$ cat config.mk
export PLATFORM = asap7
export DESIGN_NAME = dmem_arbiter
export DESIGN_NICKNAME = d
export VERILOG_FILES = /design/src/rtl/dmem_pkg.sv /design/src/rtl/dmem_rr_arb.sv /design/src/rtl/dmem_arbiter.sv
export SDC_FILE = /design/constraint.sdc
export NUM_CORES = 1
export LEC_CHECK = 0
export ABC_AREA = 1
export BUFFER_PORTS_ARGS = -buffer_cell BUFx4_ASAP7_75t_R
export CAP_MARGIN = 10
export CORE_ASPECT_RATIO = 1.25
export CORE_MARGIN = 1.5
export CORE_UTILIZATION = 46
export CORNER = WC
export CTS_CLUSTER_DIAMETER = 25
export CTS_CLUSTER_SIZE = 25
export DETAILED_ROUTE_END_ITERATION = 12
export PLACE_DENSITY = 0.71
export SLEW_MARGIN = 0
export SYNTH_ARGS = -nofsm -noshare
export SYNTH_HDL_FRONTEND = slang
export SYNTH_HIERARCHICAL = 1
export SYNTH_MINIMUM_KEEP_SIZE = 0
export SYNTH_SLANG_ARGS = --single-unit
$ cat constraint.sdc
# times in ps, capacitances in fF
create_clock -name clk -period 670 [get_ports clk]
set_input_delay 100.5 -clock clk [delete_from_list [all_inputs] [get_ports clk]]
set_output_delay 100.5 -clock clk [all_outputs]
set_load 1 [all_outputs]
$ cat src/rtl/dmem_pkg.sv
// Shared types and helpers for the two-port data-memory arbiter.
package dmem_pkg;

    typedef enum logic [1:0] {
        IDLE   = 2'd0,
        ACCESS = 2'd1,
        RMW_WR = 2'd2
    } state_t;

    localparam int WORD_BYTES = 4;
    localparam logic [31:0] ADDR_MASK = 32'hFFFF_FFFC;

    function automatic logic [31:0] byte_merge(
        input logic [WORD_BYTES-1:0] be,
        input logic [31:0]           new_word,
        input logic [31:0]           old_word
    );
        logic [31:0] mask;
        for (int i = 0; i < WORD_BYTES; i++) begin
            mask[8*i +: 8] = {8{be[i]}};
        end
        return (new_word & mask) | (old_word & ~mask);
    endfunction

endpackage

$ cat src/rtl/dmem_rr_arb.sv
// Two-way grant with a last-winner pointer; fixed priority favours port 0.
module dmem_rr_arb
    import dmem_pkg::*;
#(
    parameter int FIXED_PRIORITY = 0
) (
    input  logic clk,
    input  logic reset,
    input  logic valid0,
    input  logic valid1,
    input  logic update,
    output logic grant0,
    output logic grant1
);

    logic last;

    always_comb begin
        grant0 = valid0 && (!valid1 || (FIXED_PRIORITY != 0) || last);
        grant1 = valid1 && !grant0;
    end

    // last=1 means port 1 won most recently, so port 0 wins next contention
    always_ff @(posedge clk) begin
        if (reset) begin
            last <= 1'b1;
        end else if (update) begin
            last <= grant1;
        end
    end

endmodule

$ cat src/rtl/dmem_arbiter.sv
// Two requesters sharing one data memory port, with read-modify-write
// handling of partial stores.
module dmem_arbiter
    import dmem_pkg::*;
#(
    parameter int FIXED_PRIORITY = 0
) (
    input  logic        clk,
    input  logic        reset,
    input  logic        req0_valid,
    output logic        req0_ready,
    input  logic        req0_we,
    input  logic [3:0]  req0_be,
    input  logic [31:0] req0_addr,
    input  logic [31:0] req0_wdata,
    output logic        rsp0_valid,
    output logic [31:0] rsp0_rdata,
    input  logic        req1_valid,
    output logic        req1_ready,
    input  logic        req1_we,
    input  logic [3:0]  req1_be,
    input  logic [31:0] req1_addr,
    input  logic [31:0] req1_wdata,
    output logic        rsp1_valid,
    output logic [31:0] rsp1_rdata,
    output logic        mem_read,
    output logic        mem_write,
    output logic [31:0] mem_addr,
    output logic [31:0] mem_wdata,
    input  logic [31:0] mem_rdata,
    output logic        busy
);

    state_t      state;
    logic        port_q;
    logic        we_q;
    logic [3:0]  be_q;
    logic [31:0] addr_q;
    logic [31:0] wdata_q;
    logic [31:0] merge_q;
    logic        rsp0_q;
    logic        rsp1_q;
    logic [31:0] rdata0_q;
    logic [31:0] rdata1_q;

    logic grant0;
    logic grant1;
    logic idle;
    logic accept0;
    logic accept1;
    logic partial;

    dmem_rr_arb #(
        .FIXED_PRIORITY(FIXED_PRIORITY)
    ) u_arb (
        .clk   (clk),
        .reset (reset),
        .valid0(req0_valid),
        .valid1(req1_valid),
        .update(accept0 || accept1),
        .grant0(grant0),
        .grant1(grant1)
    );

    assign idle       = (state == IDLE);
    assign req0_ready = idle && !reset && grant0;
    assign req1_ready = idle && !reset && grant1;
    assign accept0    = req0_valid && req0_ready;
    assign accept1    = req1_valid && req1_ready;
    assign partial    = we_q && (be_q != 4'hF) && (be_q != 4'h0);

    // Strobes are gated by reset so an aborted RMW never reaches memory
    always_comb begin
        mem_read  = 1'b0;
        mem_write = 1'b0;
        mem_addr  = 32'h0;
        mem_wdata = 32'h0;
        if (!reset) begin
            if (state == ACCESS) begin
                mem_read  = !we_q || partial;
                mem_write = we_q && (be_q == 4'hF);
            end else if (state == RMW_WR) begin
                mem_write = 1'b1;
            end
            if (mem_read || mem_write) begin
                mem_addr = addr_q & ADDR_MASK;
            end
            if (mem_write) begin
                mem_wdata = (state == RMW_WR) ? merge_q : wdata_q;
            end
        end
    end

    assign busy       = !reset && !idle;
    assign rsp0_valid = !reset && rsp0_q;
    assign rsp1_valid = !reset && rsp1_q;
    assign rsp0_rdata = reset ? 32'h0 : rdata0_q;
    assign rsp1_rdata = reset ? 32'h0 : rdata1_q;

    always_ff @(posedge clk) begin
        if (reset) begin
            state    <= IDLE;
            port_q   <= 1'b0;
            we_q     <= 1'b0;
            be_q     <= 4'h0;
            addr_q   <= 32'h0;
            wdata_q  <= 32'h0;
            merge_q  <= 32'h0;
            rsp0_q   <= 1'b0;
            rsp1_q   <= 1'b0;
            rdata0_q <= 32'h0;
            rdata1_q <= 32'h0;
        end else begin
            rsp0_q   <= 1'b0;
            rsp1_q   <= 1'b0;
            rdata0_q <= 32'h0;
            rdata1_q <= 32'h0;
            unique case (state)
                IDLE: begin
                    if (accept0 || accept1) begin
                        port_q  <= accept1;
                        we_q    <= accept1 ? req1_we    : req0_we;
                        be_q    <= accept1 ? req1_be    : req0_be;
                        addr_q  <= accept1 ? req1_addr  : req0_addr;
                        wdata_q <= accept1 ? req1_wdata : req0_wdata;
                        state   <= ACCESS;
                    end
                end
                ACCESS: begin
                    if (partial) begin
                        merge_q <= byte_merge(be_q, wdata_q, mem_rdata);
                        state   <= RMW_WR;
                    end else begin
                        if (port_q) begin
                            rsp1_q   <= 1'b1;
                            rdata1_q <= we_q ? 32'h0 : mem_rdata;
                        end else begin
                            rsp0_q   <= 1'b1;
                            rdata0_q <= we_q ? 32'h0 : mem_rdata;
                        end
                        state <= IDLE;
                    end
                end
                RMW_WR: begin
                    if (port_q) begin
                        rsp1_q <= 1'b1;
                    end else begin
                        rsp0_q <= 1'b1;
                    end
                    state <= IDLE;
                end
                default: state <= IDLE;
            endcase
        end
    end

endmodule

* Yosys cells after proc, flatten, opt, wreduce, memory -nomap -nowiden
Cells that the tools add are included.
** Storage, ports and cells
- Register bits after elaboration :: 171
- Output and inout bits :: 135
- Logic and storage cells :: 79
** Operators by class
- Eq/ne operators :: 5
- Muxes and demuxes :: 28
- Bitwise logic cells :: 6
- Reduce and logical (&&, ||, !) cells :: 28
** Operator list (number)
- $mux 32 :: 10
- $and 32x32->32 :: 2
- $not 32->32 :: 1
- $or 32x32->32 :: 1
- $logic_and 1x1->1 :: 13
- $mux 1 :: 12
- $reduce_or 4->1 :: 2
- $logic_not 1->1 :: 5
- $eq 4x4->1 const B :: 1
- $logic_or 1x1->1 :: 4
- $mux 2 :: 2
- $mux 4 :: 1
- $ne 4x4->1 const B :: 1
- $pmux 1 s2 :: 2
- $pmux 2 s2 :: 1
- $reduce_and 2->1 :: 2
- $reduce_bool 4->1 :: 1
- $eq 2x1->1 const B :: 1
- $eq 2x2->1 const B :: 1
- $logic_not 2->1 :: 1
- $ne 2x1->1 const B :: 1
- $not 1->1 :: 2

* Logic depth before layout (Yosys ltp)
Gate-level depths: netlist of run 1.
- Word-level depth :: 10
- Gate-level depth with buffers :: 10
- Gate-level depth less buffers :: 9

* Hierarchy
Netlist of run 1, hierarchy kept.
** By module, submodules not included
- dmem_arbiter :: instances 1, cells each 1306, area each 160.030 sq um
- dmem_rr_arb :: instances 1, cells each 9, area each 0.962 sq um

* Least setup slack after synthesis of run 1
OpenSTA, ideal clock, no wires.
- Path kind :: register to output
- From :: register state[0]
- To :: output port mem_wdata[22]
- Arrival :: 358.0 ps
- Required time :: 569.5 ps
- Setup slack :: 211.5 ps
- Cell stages (with the launch flop) :: 8
- Path buffers :: 2
- Path through :: DFFHQNx1 INVx1 NOR2x1 BUFx2 BUFx2 NOR2x1 AO21x1 AND2x2
** On the way
- Cells in the longest elaborated chain, start to end :: 6
- Elaborated cells between the ends (all ways) :: 8
** Ends and longest elaborated chain
- start: declaration :: RTL line dmem_arbiter.sv:34 : state_t state;
- start signal: assignment :: RTL line dmem_arbiter.sv:102 : state <= IDLE;
- start signal: assignment :: RTL line dmem_arbiter.sv:126 : state <= ACCESS;
- start signal: assignment :: RTL line dmem_arbiter.sv:132 : state <= RMW_WR;
- $eq 2x2->1 :: RTL line dmem_arbiter.sv:82, dmem_arbiter.sv:89
- $mux 1 :: RTL line dmem_arbiter.sv:82 : end else if (state == RMW_WR) begin
- $mux 1 :: RTL line dmem_arbiter.sv:79 : if (state == ACCESS) begin
- $mux 1 :: RTL line dmem_arbiter.sv:78 : if (!reset) begin
- $mux 32 (*) :: RTL line dmem_arbiter.sv:88 : if (mem_write) begin
- $mux 32 (*) :: RTL line dmem_arbiter.sv:78
- end: declaration :: RTL line dmem_arbiter.sv:29 : output logic [31:0] mem_wdata,
Mark *: on every way between the ends. The rest lies on a longest branch, timed or not. The select of a mux whose other input is x is not followed.

* Worst setup path in the final report of run 1
- From :: register be_q[2]
- To :: output port mem_addr[4]
** On the way
- Cells in the longest elaborated chain, start to end :: 9
- Elaborated cells between the ends (all ways) :: 14
** Ends and longest elaborated chain
- start: declaration :: RTL line dmem_arbiter.sv:37 : logic [3:0] be_q;
- start signal: assignment :: RTL line dmem_arbiter.sv:123 : be_q <= accept1 ? req1_be : req0_be;
- $ne 4x4->1 :: RTL line dmem_arbiter.sv:70 : assign partial = we_q && (be_q != 4'hF) && (be_q != 4'h0);
- $logic_and 1x1->1 (2 in series) :: RTL line dmem_arbiter.sv:70
- $logic_or 1x1->1 :: RTL line dmem_arbiter.sv:80 : mem_read = !we_q || partial;
- $mux 1 :: RTL line dmem_arbiter.sv:79
- $mux 1 :: RTL line dmem_arbiter.sv:78
- $logic_or 1x1->1 (*) :: RTL line dmem_arbiter.sv:85 : if (mem_read || mem_write) begin
- $mux 32 (*) :: RTL line dmem_arbiter.sv:85
- $mux 32 (*) :: RTL line dmem_arbiter.sv:78
- end: declaration :: RTL line dmem_arbiter.sv:28 : output logic [31:0] mem_addr,
Marks and branches as above.

==> flow_summary.yaml, run 1 <==
status:
  status: "finished, final reports clean"
sta:
  tightest_slew_ps: 278
  finalCritPeriodShare_pct: 96.4
  setup_viol: 0
  timing.final.ws_setup_ps: 23.8
  fin_crit_ps: 646
  setup_tns_ps: 0
  max_slew_margin_pct: 13.2
  grt_setup_unrepaired: "yes"
  fmax_ghz: 1.55
  slew_viol_final: 0
  fin_skew_ps: 7.92
  finalHoldViolations: 0
cells_and_area:
  n_antenna_cell: 0
  regArea_um2: 49.3
  layout-drive-gt1-share_pct: 29.1
  synthToLayoutAreaGrowth_pct: 22.1
  layout.nets: 1730
  multi_input_area_um2: 92.6
  fill_cells: 1863
  postLayoutCellArea_um2: 197
route:
  avgRoutedWirePerCell_um: 1.98
  avgViaCountPerCell: 6.25
  m4WireLength_um: 449
  drc_errors: 0
  m3_length_um: 1440
  drt_iter0_markers: 124
  ant_nets: 0
  dr.pass1.iters: 6
  finalWirelength_um: 3410
  m2_length_um: 1280
  vias: 10800
die:
  die-area_um2: 472
  core-area_um2: 347
  die_y_um: 23.9
  initial_utilization_pct: 46.4
  chipWidth_um: 19.7
  rows: 77
  num_io_pins: 309
clock_network:
  post-cts-setup-buffers: 0
  clk_pin_slew_ps: 27
  numCtsBuffers: 17
  clockBufferDepth: 2
  clock_sinks: 169
  cts_tree: "done"
  insertion_delay_ps: 127
  ctsHoldBuffers: 0
  cts_root_buf: "BUFx4"
  cts_max_level: 4
yosys:
  post-synth-top-count-cell: "INVx1"
  ys_warn_count: 33
  yosysUniqueCellTypes: 25
  yosys.area.top_type: "DFFHQNx1"
  synth.cell_area_um2: 161
  synth_top_area_share_pct: 30.6
  synth-xor-area-share_pct: 0
  synth_area_leaders: "DFFHQNx1 (31%), NAND3x1 (11%), NOR2x1 (11%), AOI21x1 (7.6%), OAI21x1 (7.4%)"
  ys_ff_latch: 169
  synthTopCellsByCount: "INVx1 (212), NOR2x1 (196), DFFHQNx1 (169)"
  synthAdderAreaFrac_pct: 0
  syn_area_per_cell_um2: 0.122
  synth-seq-area-share_pct: 30.6
  async_flop_share_pct: 0
  synth_flop_cell: "DFFHQNx1"
  synthCells: 1315
  synth_comb_area_leader: "simple AND/OR/NAND/NOR gates"
  synth-compound-area-share_pct: 20.4
  synth-simple-area-share_pct: 37.1
pwr:
  ir_drop_mv: 2.30
  p_leak_nw: 2730
  pwr-share-clk_pct: 38.2
  share_comb_of_total_power_pct: 19.1
  pwr-share-seq_pct: 42.6
  p_int_mw: 0.438
  power_mw: 0.604
  switchingPower_mw: 0.163
  power-per-cell-area_nw_per_um2: 3070
  switching_share_pct: 27.0
worst_setup_path:
  cpMaxStageDelayCell: "DFFHQNx2"
  worstRegToRegCells: 6
  critPathLaunchType: "register"
  r2r_slack_ps: 125
  arrival_ps: 546
  cp.required_ps: 570
  crit_family: "simple AND/OR/NAND/NOR gates"
  worstSetupPathType: "register to primary output"
  reg2reg_from: "state[1]$_SDFFE_PP0P_"
  cpPeakStageDelay_ps: 112
  crit_buf_inv: 2
  cp_max_fo: 30
  timing.rr.end: "merge_q[5]$_SDFFE_PP0P_"
  endpoint_kind: "primary output"
  path_cells: "AND2x2 -> NAND2x2 -> NAND2x1 -> NOR2x2 -> OAI21x1 -> BUFx6f -> AOI21x1 -> BUFx4"
placed_design:
  gp_congestion: 0.563
  dpl_worst_slack_ps: 129
  numPortBuffers: 302
  postPlaceCellArea_um2: 190
  hpwl_um: 2680
job:
  cap_viol_max_count: 0
global_routing:
  grt_use_total_pct: 8.81
  grt_pass1_wl_um: 5330
  grt_max_degree: 76
  grt_pass1_vias: 10400
  grt_remaining_overflow: 0
worst_hold_path:
  whs_endpoint: "addr_q[14]$_SDFFE_PP0P_"
  hold_start: "req1_addr[14]"
  hold_depth: 3
  hp-class: "primary input to register"
-- tightest hold or removal path, delay by kind of cell --
family / cells / cell delay, ps
buf+inv: 1 / 34
simple gates: 1 / 18
compound gates: 1 / 13
-- layout make-up --
class	instances	area share, %
inverters	214	4.81
clock buffers	23	2.72
tie cells	2	0.0445
multi-input cells	820	47.1
clock inverters	8	0.608
well taps	154	2.28
flip-flops and latches	169	25.1
repair buffers	332	17.3
-- flip-flops by register name, indices dropped and copies added (netlist names) --
register,flops
be_q,4
rdata0_q,32
merge_q,32
u_arb/last,1
addr_q,30
port_q,1
state,2
we_q,1
rsp1_q,1
wdata_q,32
rdata1_q,32
rsp0_q,1
-- per-layer routing --
layer  GRT usage [%]  share of wire [%]
M5              3.95                6.9
M6                 0              0.059
M2              18.6                 38
M4              5.54                 13
M3              15.6                 42
M7                 0                  0
-- cells in the final DEF, fill, tap and decap left out, drive strengths merged --
master,count
TIELO,2
AND2,39
OA21,30
NAND2,106
OAI21,102
AOI21,105
BUF,355
INV,220
CKINVDC,2
NOR2,199
AND3,3
DFFHQN,169
NAND3,108
AO21,64
NOR3,64
-- what timing repair did --
action | 4_1_cts | 5_1_grt
endpoints found under the setup margin | 62 | 41
endpoints found under the hold margin | 0 | 0
gates resized for setup | 3 | 4
-- power by group through the flow --
stage               clock network, mW  logic [mW]  registers, mW
floorplan                           0      0.0870          0.264
CTS                             0.235       0.117          0.258
finish                          0.231       0.116          0.258
detailed placement                  0       0.116          0.266
global placement                    0       0.116          0.266
global route                    0.242       0.122          0.258
-- worst max-delay path by stage --
stage	startpoint	endpoint	slack, ps	cells after the start
CTS	be_q[2]$_SDFFE_PP0P_	mem_addr[4]	5	8
floorplan	state[0]$_SDFFE_PP0P_	mem_wdata[22]	212	7
global placement	req1_valid	addr_q[8]$_SDFFE_PP0P_	134	7
global route	be_q[2]$_SDFFE_PP0P_	mem_addr[8]	-0.4	8
detailed placement	be_q[2]$_SDFFE_PP0P_	mem_wdata[2]	129	7
finish	be_q[2]$_SDFFE_PP0P_	mem_addr[4]	24	8
-- per-stage QoR --
stage | hold slack, ps | cells | utilization (%)
after global routing | 5.24 | 1722 | 56.7
after floorplan | 91.1 | 1316 | -
after CTS | 10.4 | 1722 | 56.6
after global placement | 92.5 | 1691 | 54.7
final | 16.5 | 1722 | 56.7
after detailed placement | 93.6 | 1691 | 54.7
-- logic make-up after synthesis --
kind of cell	count (synthesis)
other	1
AND/OR/NAND/NOR	519
flip-flops	169
AO/OA/AOI/OAI	301
buffers and inverters	325
Note: power is estimated with default switching activity, not from simulation.
==> run 2: changes to the inputs <==
- CAP_MARGIN: 10 -> default
- clock period: 670 -> 680 ps (I/O delays scaled with it)
==> run 2 against run 1 <==
Largest power group unchanged. Combinational power about the same. Via count down 0.51%. Hold slack better by 0.74 ps. Critical path type unchanged. First-iteration DRC count up 49%. Critical path depth down 1. Utilization down 0.36 points.
==> flow_summary.yaml, run 2 (synthesis gave the netlist of run 1 again) <==
status:
  status: "finished, final reports clean"
sta:
  finalHoldViolations: 0
  tightest_slew_ps: 272
  setup_tns_ps: 0
  timing.final.ws_setup_ps: 29.2
  grt_setup_unrepaired: "no"
  fin_crit_ps: 651
  fin_skew_ps: 8.32
  slew_viol_final: 0
  setup_viol: 0
  max_slew_margin_pct: 14.9
  fmax_ghz: 1.54
  finalCritPeriodShare_pct: 95.7
clock_network:
  numCtsBuffers: 17
  insertion_delay_ps: 127
  cts_tree: "done"
  ctsHoldBuffers: 0
  cts_max_level: 4
  clock_sinks: 169
  clk_pin_slew_ps: 27
  cts_resized: 0
  clockBufferDepth: 2
  cts_root_buf: "BUFx4"
  post-cts-setup-buffers: 0
worst_setup_path:
  crit_buf_inv: 3
  path_cells: "INVx1 -> NOR2x1 -> BUFx6f -> NOR2x1 -> AO21x1 -> AND2x2 -> BUFx4"
  worstSetupPathType: "register to primary output"
  cp-startpoint: "state[0]$_SDFFE_PP0P_"
  cpPeakStageDelay_ps: 93
  reg2reg_from: "state[1]$_SDFFE_PP0P_"
  cpMaxStageDelayCell: "DFFHQNx1"
  crit_top_cell: "NOR2x1"
  critPathLaunchType: "register"
  r2r_slack_ps: 141
  worstRegToRegCells: 6
  cp_max_fo: 65
  crit_family: "buffers and inverters"
  arrival_ps: 549
  endpoint_kind: "primary output"
  timing.rr.end: "merge_q[5]$_SDFFE_PP0P_"
  endpoint: "mem_wdata[2]"
  cp.depth: 7
  cp.required_ps: 578
cells_and_area:
  n_antenna_cell: 0
  layout.nets: 1727
  synthToLayoutAreaGrowth_pct: 21.3
  layout-drive-gt1-share_pct: 28.9
  postLayoutCellArea_um2: 195
  mostFrequentLayoutCells: "BUFx4 (303), INVx1 (210), NOR2x1 (196)"
  final_common_cell: "BUFx4"
global_routing:
  m4_usage_pct: 5.22
  grt_most_used_layer: "M2"
  grt_remaining_overflow: 0
  grt_use_m3_pct: 15.6
  grt_use_total_pct: 8.74
  grt_pass1_vias: 10400
  grt_pass1_wl_um: 5300
  grt_use_m2_pct: 18.8
  grt_max_degree: 87
placed_design:
  postPlaceCellArea_um2: 190
  numPortBuffers: 302
  dpl_worst_slack_ps: 137
  gp_congestion: 0.558
  hpwl_um: 2640
die:
  die-area_um2: 472
  num_io_pins: 309
  core-area_um2: 347
  initial_utilization_pct: 46.4
  rows: 77
  die_y_um: 23.9
  chipWidth_um: 19.7
route:
  vias: 10700
  dr.pass1.iters: 4
  drt_iter0_markers: 185
  drc_errors: 0
  avgRoutedWirePerCell_um: 1.97
  finalWirelength_um: 3390
  ant_nets: 0
  avgViaCountPerCell: 6.23
job:
  cap_viol_max_count: 0
pwr:
  p_leak_nw: 2700
  ir_drop_mv: 2.56
  power-per-cell-area_nw_per_um2: 2890
worst_hold_path:
  hold_start: "req1_addr[23]"
  hp-class: "primary input to register"
==> run 2: final cells by class <==
class	count	area [µm²]
Clock buffer	18	3.81
Clock inverter	13	1.90
Fill cell	1871	152
Inverter	214	9.46
Multi-Input combinational cell	820	92.6
Sequential cell	169	49.3
Tap cell	154	4.49
Tie cell	2	0.0875
Timing Repair Buffer	329	33.7
==> run 2: per-layer routing <==
layer	vias up	wire length, µm	share of wire, %
M3	581	1420	42
M2	5394	1290	38
M7	-	0	0
M5	2	227	6.7
M6	2	0	0
M1	4568	-	-
M4	155	449	13
==> run 2: metrics by stage <==
step | hold slack (ps) | total power, mW | instances | util, %
3_5_place_dp | 93.6 | 0.376 | 1688 | 54.7
6_report | 17.2 | 0.565 | 1719 | 56.3
5_1_grt | 6.72 | 0.582 | 1719 | 56.3
2_1_floorplan | 91.1 | 0.346 | 1316 | -
4_1_cts | 11.2 | 0.569 | 1719 | 56.3
3_3_place_gp | 92.4 | 0.375 | 1688 | 54.7
==> run 2: where the power goes <==
group          leakage [nW]  switching (mW)  total (mW)  internal [mW]
clock                   103          0.0949       0.197          0.102
sequential              441         0.00667       0.253          0.246
combinational          2150          0.0636       0.114         0.0482
total                  2700           0.165       0.565          0.397
==> run 2: worst min-delay path, delay by kind of cell <==
kind	cells	cell delay, ps
buffers and inverters	1	34
AND/OR/NAND/NOR	1	18
AO/OA/AOI/OAI	1	13
==> run 2: worst min path at each step <==
stage	depth (start not counted)	endpoint
detailed placement	3	merge_q[19]$_SDFFE_PP0P_
CTS	3	addr_q[19]$_SDFFE_PP0P_
global route	3	addr_q[27]$_SDFFE_PP0P_
floorplan	3	merge_q[0]$_SDFFE_PP0P_
finish	3	addr_q[23]$_SDFFE_PP0P_
global placement	3	merge_q[15]$_SDFFE_PP0P_
==> run 3: changes to the inputs <==
- ABC_CLOCK_PERIOD_IN_PS: default -> 680
- RECOVER_POWER: default -> 25
==> run 3 against run 2 <==
The run now ends with max-slew violations unresolved. Register-to-register slack lost 110 ps. Utilization shrank 0.072 points. Non-clock buffer count stayed put. Power is essentially flat. Critical endpoint unchanged. Critical path type unchanged. Critical path depth stayed put. Clock skew grew 0.54 ps. Die area unchanged. Combinational power about the same. Clock power about the same. Sequential cell count stayed put. First-iteration DRC count increased by 3.2%. Clock-buffer cell count unchanged.
==> flow_summary.yaml, run 3 (synthesis gave the netlist of run 1 again) <==
status:
  status: "finished, violations left"
  violations: "max-slew violations"
pwr:
  share_comb_of_total_power_pct: 20.2
  power-per-cell-area_nw_per_um2: 2890
  switchingPower_mw: 0.165
  ir_drop_mv: 2.55
  p_int_mw: 0.397
  pwr-share-seq_pct: 44.9
  pwr-share-clk_pct: 35.0
  switching_share_pct: 29.2
  p_leak_nw: 2690
  power_mw: 0.565
route:
  avgViaCountPerCell: 6.22
  avgRoutedWirePerCell_um: 1.97
  finalWirelength_um: 3390
  dr.pass1.iters: 4
  drt_iter0_markers: 191
  vias: 10700
  drc_errors: 0
  ant_nets: 0
sta:
  finalCritPeriodShare_pct: 95.6
  fin_skew_ps: 8.86
  tightest_slew_ps: 418
  fmax_ghz: 1.54
  setup_viol: 0
  max_slew_margin_pct: -30.8
  setup_tns_ps: 0
  slew_viol_final: 94
  grt_setup_unrepaired: "no"
  finalHoldViolations: 0
  fin_crit_ps: 650
cells_and_area:
  layout.nets: 1727
  mostFrequentLayoutCells: "BUFx4 (303), INVx1 (210), NOR2x1 (198)"
  n_antenna_cell: 0
  synthToLayoutAreaGrowth_pct: 21.2
  layout-drive-gt1-share_pct: 28.7
  final_common_cell: "BUFx4"
  fill_cells: 1873
die:
  chipWidth_um: 19.7
  initial_utilization_pct: 46.4
  rows: 77
  num_io_pins: 309
  die_y_um: 23.9
  core-area_um2: 347
  die-area_um2: 472
global_routing:
  grt_use_total_pct: 8.74
  grt_pass1_wl_um: 5300
  grt_pass1_vias: 10400
  grt_remaining_overflow: 0
  grt_max_degree: 87
clock_network:
  numCtsBuffers: 17
  clk_pin_slew_ps: 27
  clock_sinks: 169
  insertion_delay_ps: 128
  clockBufferDepth: 2
  ctsHoldBuffers: 0
  cts_tree: "done"
  cts_max_level: 4
  cts_root_buf: "BUFx4"
worst_setup_path:
  cpMaxStageDelayCell: "DFFHQNx1"
  arrival_ps: 548
  cp_max_fo: 65
  endpoint_kind: "primary output"
  critPathLaunchType: "register"
  crit_buf_inv: 3
  cp.required_ps: 578
  crit_family: "buffers and inverters"
  crit_top_cell: "NOR2x1"
  path_cells: "INVx1 -> NOR2x1 -> BUFx6f -> NOR2x1 -> AO21x1 -> AND2x2 -> BUFx4"
  cpPeakStageDelay_ps: 93
  worstSetupPathType: "register to primary output"
placed_design:
  numPortBuffers: 302
  gp_congestion: 0.558
  hpwl_um: 2640
worst_hold_path:
  hp-class: "primary input to register"
job:
  cap_viol_max_count: 0
[run 3: cell count changes in the layout (fill, tap and decap cells not counted)]
| cell | before | now |
|---|---|---|
| BUFx2 | 9 | 10 |
| NOR2x1 | 196 | 198 |
| NAND2x1 | 103 | 104 |
| NAND2x2 | 3 | 2 |
| NOR2x2 | 3 | 1 |
| BUFx6f | 8 | 7 |
[run 3: final cells by class]
| cell class | instances | area (µm²) | share of cell area [%] |
|---|---|---|---|
| Tap cell | 154 | 4.49 | 2.30 |
| Clock buffer | 18 | 3.81 | 1.95 |
| Multi-Input combinational cell | 820 | 92.4 | 47.4 |
| Tie cell | 2 | 0.0875 | 0.0448 |
| Sequential cell | 169 | 49.3 | 25.3 |
| Clock inverter | 13 | 1.90 | 0.971 |
| Inverter | 214 | 9.46 | 4.85 |
| Timing Repair Buffer | 329 | 33.6 | 17.2 |
[run 3: final timing paths]
| kind | start | to | slack [ps] | cells past startpoint |
|---|---|---|---|---|
| max reg2reg | we_q$_SDFFE_PP0P_ | rdata1_q[8]$_SDFF_PP0_ | 31 | 6 |
| min reg2reg | merge_q[14]$_SDFFE_PP0P_ | merge_q[14]$_SDFFE_PP0P_ | 93 | 3 |
| max | state[0]$_SDFFE_PP0P_ | mem_wdata[2] | 30 | 7 |
| min | req1_addr[23] | addr_q[23]$_SDFFE_PP0P_ | 16 | 3 |
[run 3: power groups by stage]
| stage | clock network [mW] | registers, mW | logic [mW] |
|---|---|---|---|
| after floorplan | 0 | 0.260 | 0.0858 |
| after global placement | 0 | 0.261 | 0.114 |
| after CTS | 0.201 | 0.253 | 0.115 |
| after detailed placement | 0 | 0.261 | 0.114 |
| final | 0.198 | 0.253 | 0.114 |
| after global routing | 0.209 | 0.254 | 0.120 |
[run 3: per-stage QoR]
stage	utilization [%]	hold WS [ps]	area, µm²	std cells	setup WS (ps)
final	56.2	16.1	195	1719	30.2
after global routing	56.2	6.72	195	1719	4.94
after CTS	56.3	11.2	195	1719	13.4
after detailed placement	54.7	93.6	190	1688	137
after global placement	54.7	92.4	190	1688	137
after floorplan	-	91.1	161	1316	220
[run 3: repair_timing]
action                                 4_1_cts  5_1_grt
setup endpoints to repair                    0       52
setup buffers                                0        0
endpoints found under the hold margin        0        0
gates resized for setup                      0        3
[run 3: worst reg2reg max path: stages, from the launching register on]
cell and delay, ps:
DFFHQNx2 103, BUFx2 115, NOR2x1 57, NAND2x2 23
NAND2x1 173, BUFx6f 124, NOR3x1 37
[run 3: routing by layer]
metal	GRT usage, %	up-vias	wire length [µm]
M4	5.22	154	441
M3	15.6	556	1440
M6	0	2	0
M2	18.8	5407	1290
M1	-	4568	-
M7	0	-	0
M5	3.72	2	227
